==> config.mk <==
export PLATFORM = ihp-sg13g2
export DESIGN_NAME = led_scan_flat
export DESIGN_NICKNAME = d
export VERILOG_FILES = /design/src/rtl/led_scan_pkg.sv /design/src/rtl/led_scan_if.sv /design/src/rtl/led_scan_timer.sv /design/src/rtl/led_scan.sv /design/src/flat_wrapper.sv
export SDC_FILE = /design/constraint.sdc
export NUM_CORES = 1
export LEC_CHECK = 0
export ABC_CLOCK_PERIOD_IN_PS = 3510
export BUFFER_PORTS_ARGS = -buffer_cell sg13g2_buf_2
export CORE_ASPECT_RATIO = 1.75
export CORE_UTILIZATION = 44
export CTS_CLUSTER_DIAMETER = 100
export DETAILED_ROUTE_END_ITERATION = 16
export PLACE_DENSITY = 0.68
export SETUP_SLACK_MARGIN = 0.2
export SYNTH_ARGS = -nofsm -noshare
export SYNTH_HDL_FRONTEND = slang
export SYNTH_SLANG_ARGS = --single-unit
==> constraint.sdc <==
create_clock -name clk12MHz -period 3.51 [get_ports clk12MHz]
set_input_delay 0.702 -clock clk12MHz [delete_from_list [all_inputs] [get_ports clk12MHz]]
set_output_delay 0.702 -clock clk12MHz [all_outputs]
set_load 0.02 [all_outputs]
==> src/rtl/led_scan_pkg.sv <==
// led_scan_pkg: shared sizes, types and idle constants for the LED matrix
// scanner (4 columns x 8 rows, all outputs active-low).
package led_scan_pkg;

  localparam int NUM_COLS = 4;
  localparam int ROW_BITS = 8;

  typedef logic [1:0]          col_idx_t;
  typedef logic [ROW_BITS-1:0] row_t;
  typedef logic [NUM_COLS-1:0] col_sel_t;

  // Active-low: all ones means every LED / column is off.
  localparam row_t     LEDS_OFF  = 8'hFF;
  localparam col_sel_t LCOL_NONE = 4'hF;

endpackage : led_scan_pkg

==> src/rtl/led_scan_if.sv <==
// led_scan_if: row patterns from the status logic plus the row/column pin
// drive back to the board. The brightness input exists only when
// LEDSCAN_BRIGHTNESS_EN is defined.
interface led_scan_if;
  import led_scan_pkg::*;

  row_t     leds1;
  row_t     leds2;
  row_t     leds3;
  row_t     leds4;
  row_t     leds;
  col_sel_t lcol;
`ifdef LEDSCAN_BRIGHTNESS_EN
  logic [3:0] brightness;
`endif

  // Parent side: supplies patterns, observes the pin drive.
  modport master (
`ifdef LEDSCAN_BRIGHTNESS_EN
    output brightness,
`endif
    output leds1, leds2, leds3, leds4,
    input  leds, lcol
  );

  // Scanner side.
  modport slave (
`ifdef LEDSCAN_BRIGHTNESS_EN
    input  brightness,
`endif
    input  leds1, leds2, leds3, leds4,
    output leds, lcol
  );

endinterface : led_scan_if

==> src/rtl/led_scan_timer.sv <==
// led_scan_timer: slot counter and column index for the LED scanner.
// cnt runs 0..COL_CYCLES-1; each wrap advances col (0,1,2,3,0...).
// slot_start is high on the cnt==0 cycle of every column slot.
module led_scan_timer
  import led_scan_pkg::*;
#(
  parameter int COL_CYCLES = 3000
) (
  input  logic        clk12MHz,
  input  logic        reset,
  output col_idx_t    col,
  output logic [15:0] cnt,
  output logic        slot_start
);

  localparam logic [15:0] CNT_LAST = 16'(COL_CYCLES - 1);

  logic [15:0] cnt_reg, cnt_next;
  col_idx_t    col_reg, col_next;

  // Next-state: count up, wrap at end of slot and step to the next column.
  always_comb begin
    cnt_next = cnt_reg + 16'd1;
    col_next = col_reg;
    if (cnt_reg == CNT_LAST) begin
      cnt_next = 16'd0;
      col_next = col_reg + col_idx_t'(1);
    end
  end

  // State register; reset restarts the scan at column 0, start of slot.
  always_ff @(posedge clk12MHz) begin
    if (reset) begin
      cnt_reg <= 16'd0;
      col_reg <= '0;
    end else begin
      cnt_reg <= cnt_next;
      col_reg <= col_next;
    end
  end

  assign col        = col_reg;
  assign cnt        = cnt_reg;
  assign slot_start = (cnt_reg == 16'd0);

endmodule : led_scan_timer

==> src/rtl/led_scan.sv <==
// led_scan: time-multiplexed driver for a 4x8 active-low LED matrix.
// Each column is selected for COL_CYCLES clocks; the row pattern is
// snapshotted at slot start and held for the whole slot (no tearing), with
// the first BLANK_CYCLES of each slot forced dark to suppress ghosting.
// Optional macro LEDSCAN_BRIGHTNESS_EN adds a 4-bit PWM brightness input
// (duty brightness/16 over the non-blanked part of the slot).
module led_scan
  import led_scan_pkg::*;
#(
  parameter int COL_CYCLES   = 3000,
  parameter int BLANK_CYCLES = 64
) (
  input  logic       clk12MHz,
  input  logic       reset,
  led_scan_if.slave  bus
);

  col_idx_t    col;
  logic [15:0] cnt;
  logic        slot_start;

  led_scan_timer #(
    .COL_CYCLES (COL_CYCLES)
  ) u_timer (
    .clk12MHz   (clk12MHz),
    .reset      (reset),
    .col        (col),
    .cnt        (cnt),
    .slot_start (slot_start)
  );

  // Holding registers indexed by column number.
  row_t pattern [NUM_COLS];
  assign pattern[0] = bus.leds1;
  assign pattern[1] = bus.leds2;
  assign pattern[2] = bus.leds3;
  assign pattern[3] = bus.leds4;

  // One-cold column select decode for the current column.
  col_sel_t lcol_next;
  genvar gi;
  generate
    for (gi = 0; gi < NUM_COLS; gi++) begin : g_col
      assign lcol_next[gi] = (col != col_idx_t'(gi));
    end
  endgenerate

  // Blanking window at the head of each slot (none when BLANK_CYCLES==0).
  logic in_blank;
  generate
    if (BLANK_CYCLES == 0) begin : g_no_blank
      assign in_blank = 1'b0;
    end else begin : g_blank
      localparam logic [15:0] BLANK_LIM = 16'(BLANK_CYCLES);
      assign in_blank = (cnt < BLANK_LIM);
    end
  endgenerate

  row_t     snap_reg, snap_next;
  row_t     leds_reg, leds_next;
  col_sel_t lcol_reg;
  logic     pwm_on;

`ifdef LEDSCAN_BRIGHTNESS_EN
  logic [3:0] bright_reg, bright_next;
  logic [3:0] pwm_phase;

  // Brightness is captured alongside the snapshot so it stays constant per slot.
  always_comb begin
    bright_next = bright_reg;
    if (slot_start) begin
      bright_next = bus.brightness;
    end
  end

  // PWM phase restarts where blanking ends; mod 16 is just the low nibble.
  assign pwm_phase = cnt[3:0] - 4'(BLANK_CYCLES % 16);
  assign pwm_on    = (pwm_phase < bright_next);

  // Brightness register.
  always_ff @(posedge clk12MHz) begin
    if (reset) begin
      bright_reg <= 4'd0;
    end else begin
      bright_reg <= bright_next;
    end
  end
`else
  assign pwm_on = 1'b1;
`endif

  // Snapshot and row drive; the row register uses the freshly loaded
  // snapshot so a zero-length blank shows the new column immediately.
  always_comb begin
    snap_next = snap_reg;
    if (slot_start) begin
      snap_next = pattern[col];
    end
    leds_next = LEDS_OFF;
    if (!in_blank && pwm_on) begin
      leds_next = snap_next;
    end
  end

  // Output and snapshot registers; reset blanks everything.
  always_ff @(posedge clk12MHz) begin
    if (reset) begin
      snap_reg <= LEDS_OFF;
      leds_reg <= LEDS_OFF;
      lcol_reg <= LCOL_NONE;
    end else begin
      snap_reg <= snap_next;
      leds_reg <= leds_next;
      lcol_reg <= lcol_next;
    end
  end

  assign bus.leds = leds_reg;
  assign bus.lcol = lcol_reg;

endmodule : led_scan

==> src/flat_wrapper.sv <==
// flat-port wrapper written by rule: the top's interface ports become plain ports
module led_scan_flat import led_scan_pkg::*;
#(
  parameter int COL_CYCLES   = 3000,
  parameter int BLANK_CYCLES = 64
)
  (clk12MHz, reset, bus_leds1, bus_leds2, bus_leds3, bus_leds4, bus_leds, bus_lcol);
  led_scan_if bus_i ();
  input  logic clk12MHz;
  input  logic reset;
  input wire logic [$bits(bus_i.leds1)-1:0] bus_leds1;
  input wire logic [$bits(bus_i.leds2)-1:0] bus_leds2;
  input wire logic [$bits(bus_i.leds3)-1:0] bus_leds3;
  input wire logic [$bits(bus_i.leds4)-1:0] bus_leds4;
  output wire logic [$bits(bus_i.leds)-1:0] bus_leds;
  output wire logic [$bits(bus_i.lcol)-1:0] bus_lcol;
  assign bus_i.leds1 = bus_leds1;
  assign bus_i.leds2 = bus_leds2;
  assign bus_i.leds3 = bus_leds3;
  assign bus_i.leds4 = bus_leds4;
  assign bus_leds = bus_i.leds;
  assign bus_lcol = bus_i.lcol;
  led_scan #(.COL_CYCLES(COL_CYCLES), .BLANK_CYCLES(BLANK_CYCLES)) u_core (.clk12MHz(clk12MHz), .reset(reset), .bus(bus_i));
endmodule
======== After elaboration in Yosys (flattened, before gate mapping) ========
Index checks and enable logic that the tools add are counted.
storage, ports and cells
  register bits ........................... 38
  bits of input ports ..................... 34
  output and inout port bits .............. 12
operators by class
  multiplexer cells ....................... 4
  add/subtract/negate cells ............... 2
  bitwise logic cells ..................... 1
  reductions and logical operators ........ 4
  order comparisons ....................... 2
  equality and inequality tests ........... 4
operators by type and width
  kind                                                          count
  two-way mux 8 bit                                             3
  adder 16 x 1 -> 16 bit (second input constant)                1
  binary-select mux 8 bit (select 2 bit)                        1
  == test 16 x 12 -> 1 bit (second input constant)              1
  logical NOT 16 bit                                            1
  less-than comparator 16 x 7 -> 1 bit (second input constant)  1
  inequality test 2 bit (second input constant)                 2
  OR reduction 2 bit                                            2
  >= comparator 3 bit (second input constant)                   1
  inverter 2 -> 3 bit                                           1
  adder 2 x 1 -> 2 bit (second input constant)                  1
  inequality test 2 x 1 -> 1 bit (second input constant)        1
  nonzero test 2 bit                                            1

======== Depth between registers and ports, before layout ========
Gate-level depths: netlist (run 1).
  depth after elaboration ................. 5
  gate-level depth with buffers ........... 6
  mapped depth without buffers ............ 4

======== Modules after synthesis ========
A second synthesis (run 1) with hierarchy kept.
second synthesis, totals
  cell total of the unflattened synthesis .. 204
  area, all modules ....................... 3607.0 um2
modules (own cells, without submodules)
  module          instances  area an instance (um2)  cells each
  led_scan        1          1939.5                  107
  led_scan_timer  1          1667.4                  97

======== Worst setup path after synthesis (run 1) ========
No wires, ideal clock.
  kind .................................... input port to flip-flop
  from .................................... input bus_leds4[7]
  to ...................................... register u_core.snap_reg[7]
  required time ........................... 3.391 ns
  setup time .............................. 0.119 ns
  path slack .............................. 2.315 ns
  arrival time ............................ 1.076 ns
  stages .................................. 3
  cell sequence ........................... mux4_1 -> mux2_1 -> or2_1
between the ends
  word-level cells in the longest chain between the ends .. 4
ends and longest elaborated chain
  what                                                   line                RTL
  from (decl)                                            flat_wrapper.sv:14  input wire logic [$bits(bus_i.leds4)-1:0] bus_leds4;
  binary-select mux 8 bit (select 2 bit)                 led_scan.sv:97      snap_next = pattern[col];
  two-way mux 8 bit (not written as such) (2 in series)  led_scan.sv:97
  two-way mux 8 bit                                      led_scan.sv:96      if (slot_start) begin
  to (signal assigned)                                   led_scan.sv:112     snap_reg <= snap_next;
  to (decl)                                              led_scan.sv:59      row_t snap_reg, snap_next;
No other way between the ends. The select of a mux whose other input is x is not followed.
A chain may end at the register's enable or synchronous reset.

======== Worst setup path after layout (run 1) ========
  from .................................... register u_core.u_timer.cnt_reg[10], in the netlist u_core.u_timer.cnt[10]
  to ...................................... register u_core.snap_reg[2]
between the ends
  word-level cells in the longest chain between the ends .. 2
ends and longest elaborated chain
  what                    line                  RTL
  from (decl)             led_scan_timer.sv:18  logic [15:0] cnt_reg, cnt_next;
  from (signal assigned)  led_scan_timer.sv:37  cnt_reg <= cnt_next;
  logical NOT 16 bit      led_scan_timer.sv:44  assign slot_start = (cnt_reg == 16'd0);
  two-way mux 8 bit       led_scan.sv:96
No other way between the ends.

==> results of run 1 <==
-- metal layers --
| metal | track usage (%) | part of all wire (%) | vias up |
|---|---|---|---|
| Metal1 | - | - | 745 |
| Metal5 | 0 | 0.084 | - |
| Metal4 | 0 | 4.2 | 3 |
| Metal2 | 18.4 | 65 | 543 |
| Metal3 | 6.36 | 31 | 34 |
-- power breakdown --
group          switching [mW]  internal (mW)
Sequential            0.00548          0.572
Combinational          0.0199         0.0324
Clock                  0.0946         0.0955
Total                   0.120          0.700
-- cell usage in the layout (no fill, tap or decap), drive strengths merged --
cell and instances:
a21oi 2, and2 1, nand2b 8, mux2 9, xnor2 14, buf 59
and4 1, nor3 1, xor2 1, nor2b 1, and3 1, nand4 5
dfrbpq 38, nand3 5, inv 6, mux4 8, nand2 9, tiehi 38
nor2 21, or2 8, a21o 2, nor4 13
-- metrics by stage --
step	cell area, sq um	worst slack, ns	total power, mW
finish	4180	1.94	0.820
global route	4180	1.75	0.850
CTS	4180	1.92	0.827
detailed placement	4040	1.94	0.636
global placement	4040	2.00	0.634
floorplan	3720	2.31	0.622
-- cell families after synthesis --
family	Yosys count
simple gates	74
flops	38
mux	17
xor+xnor	15
buf+inv	12
compound gates	4
other cells	1
-- worst paths after layout --
path                     startpoint                 end  slack (ns)  cells after the start
max          u_core.u_timer.cnt[10]  u_core.snap_reg[2]        1.94                      4
min reg2reg      u_core.snap_reg[0]  u_core.bus.leds[0]        0.29                      1
min              u_core.snap_reg[0]  u_core.bus.leds[0]        0.29                      1
max reg2reg  u_core.u_timer.cnt[10]  u_core.snap_reg[2]        1.94                      4
-- final cells by class --
type | count | area [sq um] | area share (%)
sequential | 38 | 1860 | 44.5
multi-input combinational | 110 | 1440 | 34.3
timing repair buffer | 50 | 445 | 10.6
tie | 38 | 276 | 6.60
clock buffer | 9 | 131 | 3.13
inverter | 4 | 21.8 | 0.521
clock inverter | 2 | 10.9 | 0.260
==> results.yml, run 1 <==
outcome:
  status: "finished clean"
global_routing:
  grt_max_degree: 9
  wire_length_of_the_first_global_routing_pass_mm: 9.30
  gr-usage-all-layers_pct: 5.77
  first_global_vias: 1355
  grt-ovfl-total: 0
  grt_antenna_before_repair: 0
cells_and_area:
  nets: 285
  n_fill_cell: 431
  final_core_utilization_pct: 55.7
  area_delta_synth_final_pct: 21.3
  final_layout_size_suffix_gt1_share_pct: 25.9
  final_antenna_diode_count: 0
  largest_register_ff_count: 16
  layout.cells.non_filler: 251
clock_network:
  clk_latency_ns: 0.22
  cts-buffers-inserted: 9
  clock_sinks: 38
  post_cts.resized_instances: 0
  cts_post_setup_buffers_inserted: 0
  ctsLongestPathBuffers: 2
  cts_tree: "done"
  clockRootBuffer: "sg13g2_buf_4"
  clkTransAtPathRegs_ns: 0.04
  cts_hold_buf: 0
  total_number_of_h_tree_levels: 3
synth:
  synth_flop_cell: "sg13g2_dfrbpq_1"
  yosys_cell_types: 28
  synth_top_cells_by_area: "sg13g2_dfrbpq_1, sg13g2_mux4_1, sg13g2_xnor2_1"
  register_bit_total_from_synthesis: 38
  main_combinational_cell_family_by_area_after_synthesis: "simple AND/OR/NAND/NOR gates"
  synth_largest_type_area_fraction_pct: 54.0
  syn_area_per_cell_sq_um: 21.4
  synth_common_cells: "sg13g2_dfrbpq_1, sg13g2_xnor2_1, sg13g2_nor4_1, sg13g2_nor2_1, sg13g2_nor2_2"
  syn_inst: 161
  synth_compound_area_share_pct: 1.26
  synth_area_leader_cell: "sg13g2_dfrbpq_1"
  synth.most_common_cell: "sg13g2_dfrbpq_1"
  synthesis.yosys.warnings: 1
  synth_sequential_area_ratio_pct: 54.0
  synthSimpleGateAreaFrac_pct: 20.5
  post_synth_mux_area_share_pct: 13.6
  synth_area_sq_mm: 0.00345
  post_synth_xor_area_fraction_pct: 6.32
route:
  wl_metal3_mm: 1.84
  vias: 1325
  drt_wl_total_mm: 5.94
  final_antenna_net_count: 0
  wl_per_cell_um: 23.7
  drc_errors: 0
  metal4WireLength_um: 249
  metal2Wirelength_mm: 3.85
  drtPass1Iterations: 4
  drt_iter0_drc: 64
  vias_per_cell: 5.28
flow_run:
  max-cap-violations: 0
critical_path:
  critical_path.top_delay_family: "simple AND/OR/NAND/NOR gates"
  timing.setup.critical_path_class: "register to register"
  critical-path-slowest-cell: "sg13g2_nand4_1"
  worstPathBufferInverterCount: 0
  worst_setup_start_kind: "register"
  critical_path_required_time_ns: 3.62
  worst-endpoint-arrival_ns: 1.69
  critPathMaxFanout: 8
  path_cells: "nor4_1 -> nand4_1 -> mux2_1 -> or2_1"
  max_stage_delay_ns: 0.61
  critPathCaptureType: "register"
die:
  fp.coreArea_sq_mm: 0.00751
  die-width_um: 102
  num_tap_cells: 0
  fp.dieArea_sq_mm: 0.0155
  die_y_um: 152
  initial_utilization_pct: 45.9
  std_cell_rows: 30
  number_of_primary_i_o_pins: 46
sta:
  report.final.setup_viol: 0
  worst_slew_pin_slew_ns: 0.645
  grt_setup_unrepaired: "false"
  number_of_max_fanout_violations_in_the_final_report: 0
  period_needed_ns: 1.57
  hold_fails_final_rpt: 0
  fin_setup_tns_ns: 0
  achievable-frequency_mhz: 635
  pins_over_their_slew_limit: 0
  clock-skew-final_ns: 0.00250
  hold_slack_ns: 0.286
  worst_slew_margin_rel_pct: 74.3
  ratio_of_final_minimum_period_to_clock_period_pct: 44.9
pwr:
  irDropWorstVdd_uv: 1300
  pwr_density_cell_mw_per_mm2: 196
  power_leakage_nw: 224
hold_path:
  timing.hold.worst.class: "register to register"
placed_design:
  gp_congestion: 0.517
  post-place-cells: 240
  portBuffers: 45
  dp.final_hpwl_mm: 4.81
No activity file was read; power rests on OpenSTA's default activity.
==> inputs of run 2 (changes only) <==
- ABC_AREA: not set -> 1
- ABC_CLOCK_PERIOD_IN_PS: 3510 -> 1440
- PLACE_DENSITY: 0.68 -> 0.72
- clock period: 3.51 -> 1.44 ns (I/O delays scaled with it)
==> results.yml, run 2 <==
die:
  initial_utilization_pct: 46.3
  die-width_um: 98.3
  fp.coreArea_sq_mm: 0.00666
  fp.dieArea_sq_mm: 0.0143
  num_tap_cells: 0
  number_of_primary_i_o_pins: 46
  std_cell_rows: 28
  die_y_um: 146
sta:
  ratio_of_final_minimum_period_to_clock_period_pct: 89.6
  clock-skew-final_ns: 0.00428
  number_of_max_fanout_violations_in_the_final_report: 0
  worst_slew_pin_slew_ns: 0.337
  report.final.setup_viol: 0
  grt_setup_unrepaired: "true"
  worst_slew_margin_rel_pct: 86.6
  fin_setup_tns_ns: 0
  period_needed_ns: 1.29
  pins_over_their_slew_limit: 0
  hold_slack_ns: 0.215
  achievable-frequency_mhz: 775
  hold_fails_final_rpt: 0
synth:
  synth_area_leader_cell: "sg13g2_dfrbpq_1"
  synth_flop_cell: "sg13g2_dfrbpq_1"
  synthesis.yosys.warnings: 1
  register_bit_total_from_synthesis: 38
  synth_sequential_area_ratio_pct: 60.4
  synth_compound_area_share_pct: 12.1
  post_synth_mux_area_share_pct: 0
  synth_top_cells_by_area: "sg13g2_dfrbpq_1, sg13g2_nand2_1, sg13g2_a22oi_1"
  post_synth_xor_area_fraction_pct: 0.471
  synth_common_cells: "sg13g2_dfrbpq_1, sg13g2_nand2_1, sg13g2_nor2_1, sg13g2_a21oi_1, sg13g2_inv_1"
  main_combinational_cell_family_by_area_after_synthesis: "simple AND/OR/NAND/NOR gates"
  synthSimpleGateAreaFrac_pct: 22.9
  yosys_cell_types: 20
  synth.most_common_cell: "sg13g2_dfrbpq_1"
  synth_area_sq_mm: 0.00308
  syn_area_per_cell_sq_um: 16.9
  synth_largest_type_area_fraction_pct: 60.4
  syn_inst: 182
global_routing:
  grt-ovfl-total: 0
  wire_length_of_the_first_global_routing_pass_mm: 9.24
  grt_antenna_before_repair: 0
  gr-usage-all-layers_pct: 6.13
  first_global_vias: 1448
  grt_max_degree: 9
outcome:
  status: "finished clean"
route:
  drt_iter0_drc: 126
  final_antenna_net_count: 0
  metal4WireLength_um: 314
  drtPass1Iterations: 4
  vias_per_cell: 5.22
  drt_wl_total_mm: 6.14
  drc_errors: 0
  vias: 1570
  metal2Wirelength_mm: 3.49
  wl_per_cell_um: 20.4
  wl_metal3_mm: 2.34
clock_network:
  ctsLongestPathBuffers: 2
  cts-buffers-inserted: 9
  clockRootBuffer: "sg13g2_buf_4"
  cts_hold_buf: 0
  total_number_of_h_tree_levels: 3
  cts_tree: "done"
  clk_latency_ns: 0.22
  clock_sinks: 38
  clkTransAtPathRegs_ns: 0.04
critical_path:
  worst-r2r-cell-count: 13
  critPathMaxFanout: 3
  worst_setup_start_kind: "register"
  worst-endpoint-arrival_ns: 1.39
  critical_path_required_time_ns: 1.54
  reg2reg_to: "u_core.u_timer.cnt[11]"
  rr_startpoint: "u_core.u_timer.cnt[3]"
  critPathCaptureType: "register"
  worst-r2r-setup-slack_ns: 0.15
  timing.setup.critical_path_class: "register to register"
cells_and_area:
  largest_register_ff_count: 16
  final_antenna_diode_count: 0
  final_core_utilization_pct: 63.5
  area_delta_synth_final_pct: 37.1
  most-common-layout-cells: "sg13g2_buf_2, sg13g2_tiehi, sg13g2_dfrbpq_1"
  nets: 335
  final_layout_size_suffix_gt1_share_pct: 30.9
  layout.cells.most_common: "sg13g2_buf_2"
  n_fill_cell: 353
  layout.cells.non_filler: 301
hold_path:
  timing.hold.worst.class: "input pin to register"
  min-delay-start: "reset"
  hold-path-cell-count: 2
  timing.hold.worst_endpoint: "u_core.u_timer.col[0]"
pwr:
  power_leakage_nw: 171
  pwr_density_cell_mw_per_mm2: 472
  irDropWorstVdd_uv: 4690
placed_design:
  post-place-cells: 273
  portBuffers: 45
  gp_congestion: 0.447
  dp.final_hpwl_mm: 4.78
flow_run:
  max-cap-violations: 0
[run 2: cell types whose count changed after synthesis, moves of 13 or more]
cell	before	now
sg13g2_nand2_1	9	27
sg13g2_xnor2_1	14	1
sg13g2_inv_1	4	17
sg13g2_nor3_1	1	14
sg13g2_a22oi_1	0	16
sg13g2_a21oi_1	2	19
[run 2: power breakdown]
group | internal [mW] | switching [mW]
Clock | 0.233 | 0.233
Sequential | 1.40 | 0.00706
Combinational | 0.0530 | 0.0655
Total | 1.69 | 0.306
[run 2: worst max path at each step]
stage,start,to,slack [ns]
6_report,u_core.u_timer.cnt[3],u_core.u_timer.cnt[11],0.15
5_1_grt,u_core.u_timer.cnt[3],u_core.u_timer.cnt[15],0.07
4_1_cts,u_core.u_timer.cnt[1],u_core.u_timer.cnt[15],0.12
3_5_place_dp,u_core.u_timer.cnt[0],u_core.u_timer.cnt[15],0.09
3_3_place_gp,u_core.u_timer.cnt[0],u_core.u_timer.cnt[15],0.13
2_1_floorplan,u_core.u_timer.cnt[0],u_core.u_timer.cnt[15],0.19
[run 2: final cells by class]
cell class	count	area, sq um	area share (%)
multi-input cells	122	1180	27.9
repair buffers	75	662	15.7
clock inverters	2	10.9	0.258
tie cells	38	276	6.52
flip-flops and latches	38	1870	44.2
clock buffers	9	131	3.09
inverters	17	99.8	2.36
[run 2: kinds of logic (layout without fill, tap and decap cells)]
| kind of cell | count (synthesis) | in the layout |
|---|---|---|
| xor+xnor | 1 | 1 |
| buf+inv | 21 | 103 |
| other cells | 1 | 38 |
| flops | 38 | 38 |
| simple gates | 83 | 83 |
| compound gates | 38 | 38 |
[run 2: metal layers]
metal   up-vias  part of all wire (%)  track usage, %
Metal1      853                     -               -
Metal2      662                    57            17.9
Metal3       55                    38            7.73
Metal4        0                   5.1               0
Metal5        -                     0               0
[run 2: worst max-delay path, stage by stage (launching register included)]
cell and delay (ns):
sg13g2_dfrbpq_1 0.22, sg13g2_inv_2 0.06, sg13g2_nor3_2 0.11, sg13g2_nand3_1 0.13, sg13g2_nor3_2 0.11, sg13g2_buf_1 0.10, sg13g2_buf_1 0.06, sg13g2_buf_1 0.06
sg13g2_buf_1 0.06, sg13g2_buf_2 0.08, sg13g2_nand2_2 0.05, sg13g2_inv_2 0.03, sg13g2_nor2_1 0.04, sg13g2_nor3_2 0.07
[run 2: metrics by stage]
step	setup slack [ns]	cell area (sq um)	power (mW)
6_report	0.149	4230	1.99
5_1_grt	0.0651	4230	2.07
4_1_cts	0.121	4080	2.00
3_5_place_dp	0.0916	3830	1.53
3_3_place_gp	0.126	3830	1.53
2_1_floorplan	0.189	3350	1.48
[run 2: timing repair]
item | in CTS | in global routing
gates resized for setup | 8 | 24
pin swaps | 9 | 12
setup buffers | 11 | 6
setup endpoints to repair | 13 | 29
==> inputs of run 3 (changes only) <==
- CORE_ASPECT_RATIO: 1.75 -> not set
- CORE_UTILIZATION: 44 -> 48
- PLACE_DENSITY: 0.72 -> not set
- PLACE_DENSITY_LB_ADDON: not set -> 0.08
==> results.yml, run 3 (same netlist as run 2, synthesis figures left out) <==
critical_path:
  critical_path_required_time_ns: 1.54
  path_cells: "buf_1 -> buf_1 -> buf_1 -> buf_1 -> buf_1 -> buf_1 -> buf_1 -> buf_1 -> buf_1 -> buf_1 -> buf_1 -> buf_1 -> buf_1 -> buf_1 -> nor2_1"
  timing.critical_path.mode_cell: "sg13g2_buf_1"
  reg2reg_to: "u_core.u_timer.cnt[0]"
  critPathMaxFanout: 3
  critical-path-slowest-cell: "sg13g2_dfrbpq_2"
  timing.setup.critical_path_class: "register to register"
  max_stage_delay_ns: 0.20
  worst-r2r-cell-count: 15
  worst-endpoint-arrival_ns: 1.41
  critical_path.top_delay_family: "buffers and inverters"
  worstPathBufferInverterCount: 14
  worst-r2r-setup-slack_ns: 0.13
  worst_setup_start_kind: "register"
  rr_startpoint: "u_core.u_timer.cnt[0]"
  critPathCaptureType: "register"
pwr:
  power_leakage_nw: 133
  power.clock.fraction_pct: 22.9
  power.combinational.fraction_pct: 6.6
  power_frac_seq_pct: 70.5
  power_report.internal_total_mw: 1.69
  irDropWorstVdd_uv: 5130
  swShare_pct: 15.3
  switching_power_uw: 306
  pwr_density_cell_mw_per_mm2: 472
sta:
  hold_slack_ns: 0.207
  worst_slew_margin_rel_pct: 85.5
  fin_setup_tns_ns: 0
  hold_fails_final_rpt: 0
  ratio_of_final_minimum_period_to_clock_period_pct: 90.6
  worst_slew_pin_slew_ns: 0.364
  clock-skew-final_ns: 0.00557
  report.final.setup_viol: 0
  layout_setup_ws_ns: 0.135
  achievable-frequency_mhz: 766
  period_needed_ns: 1.31
  number_of_max_fanout_violations_in_the_final_report: 0
  pins_over_their_slew_limit: 0
  grt_setup_unrepaired: "true"
route:
  final_antenna_net_count: 0
  metal4WireLength_um: 169
  drtPass1Iterations: 4
  vias_per_cell: 5.16
  drt_iter0_drc: 80
  vias: 1589
  metal2Wirelength_mm: 2.98
  highest_layer: "Metal4"
  wl_per_cell_um: 18.8
  drt_wl_total_mm: 5.79
  wl_metal3_mm: 2.65
  drc_errors: 0
clock_network:
  clkTransAtPathRegs_ns: 0.04
  cts_tree: "done"
  clock_sinks: 38
  total_number_of_h_tree_levels: 3
  ctsLongestPathBuffers: 2
  cts-buffers-inserted: 9
  clk_latency_ns: 0.23
  clockRootBuffer: "sg13g2_buf_4"
cells_and_area:
  nets: 342
  final_core_utilization_pct: 70.4
  final_layout_size_suffix_gt1_share_pct: 26.0
  area_delta_synth_final_pct: 37.4
  largest_register_ff_count: 16
  layout.cells.most_common: "sg13g2_buf_2"
  final_antenna_diode_count: 0
  layout.cells.non_filler: 308
  most-common-layout-cells: "sg13g2_buf_2, sg13g2_tiehi, sg13g2_dfrbpq_1"
die:
  die-width_um: 115
  number_of_primary_i_o_pins: 46
  num_tap_cells: 0
  std_cell_rows: 20
  fp.dieArea_sq_mm: 0.0133
  initial_utilization_pct: 51.2
  fp.coreArea_sq_mm: 0.00602
  die_y_um: 115
placed_design:
  gp_congestion: 0.449
  pre_cts_ws_ns: 0.165
  dp.final_hpwl_mm: 4.17
  portBuffers: 45
  post-place-cells: 272
outcome:
  status: "finished clean"
hold_path:
  hold-path-cell-count: 2
  timing.hold.worst.class: "input pin to register"
  min-delay-start: "reset"
  timing.hold.worst_endpoint: "u_core.u_timer.col[0]"
global_routing:
  grt_max_degree: 9
  wire_length_of_the_first_global_routing_pass_mm: 8.63
  first_global_vias: 1497
  gr-usage-all-layers_pct: 6.06
  grt_antenna_before_repair: 0
  grt-ovfl-total: 0
flow_run:
  max-cap-violations: 0
-- run 3: cell types whose count changed in the layout (fill, tap and decap cells not counted), moves of 3 or more --
cell / previous run / this run
sg13g2_a21oi_1: 19 / 16
sg13g2_dfrbpq_1: 33 / 36
sg13g2_a21oi_2: 0 / 3
sg13g2_dfrbpq_2: 5 / 2
sg13g2_buf_2: 52 / 46
sg13g2_buf_1: 21 / 34
-- run 3: worst max path at each step --
stage / startpoint / end / slack (ns) / cells after the start
final: u_core.u_timer.cnt[0] / u_core.u_timer.cnt[0] / 0.13 / 15
after global routing: u_core.u_timer.cnt[0] / u_core.u_timer.cnt[13] / 0.05 / 10
after CTS: u_core.u_timer.cnt[0] / u_core.u_timer.cnt[15] / 0.19 / 9
after detailed placement: u_core.u_timer.cnt[0] / u_core.u_timer.cnt[15] / 0.16 / 9
after global placement: u_core.u_timer.cnt[14] / u_core.bus.leds[4] / 0.17 / 8
after floorplan: u_core.u_timer.cnt[0] / u_core.u_timer.cnt[15] / 0.19 / 9
-- run 3: what timing repair did --
item | in CTS | in global routing
endpoints found under the setup margin | 18 | 31
gates resized for setup | 1 | 18
pin swaps | 4 | 11
hold buffers | 0 | 0
setup buffers | 6 | 19
hold endpoints to repair | 0 | 0
-- run 3: area by class of cell --
class                      count  area, sq um
fill                         285         1790
tie                           38          276
multi-input combinational    122         1160
inverter                      17         98.0
timing repair buffer          82          693
clock inverter                 2         10.9
sequential                    38         1870
clock buffer                   9          131
-- run 3: power groups by stage --
stage | Combinational [mW] | Sequential, mW | Clock (mW)
finish | 0.132 | 1.41 | 0.459
global placement | 0.104 | 1.42 | 0
floorplan | 0.0584 | 1.42 | 0
CTS | 0.111 | 1.41 | 0.478
detailed placement | 0.106 | 1.42 | 0
global route | 0.147 | 1.41 | 0.523
-- run 3: per-layer routing --
metal	track usage, %	up-vias
Metal1	-	861
Metal5	0	-
Metal4	0.0733	0
Metal2	15.6	687
Metal3	9.34	41
-- run 3: stage by stage --
step / total power [mW] / area (sq um)
detailed placement: 1.53 / 3820
global route: 2.08 / 4240
CTS: 2.00 / 4020
floorplan: 1.48 / 3350
global placement: 1.53 / 3820
finish: 2.00 / 4240
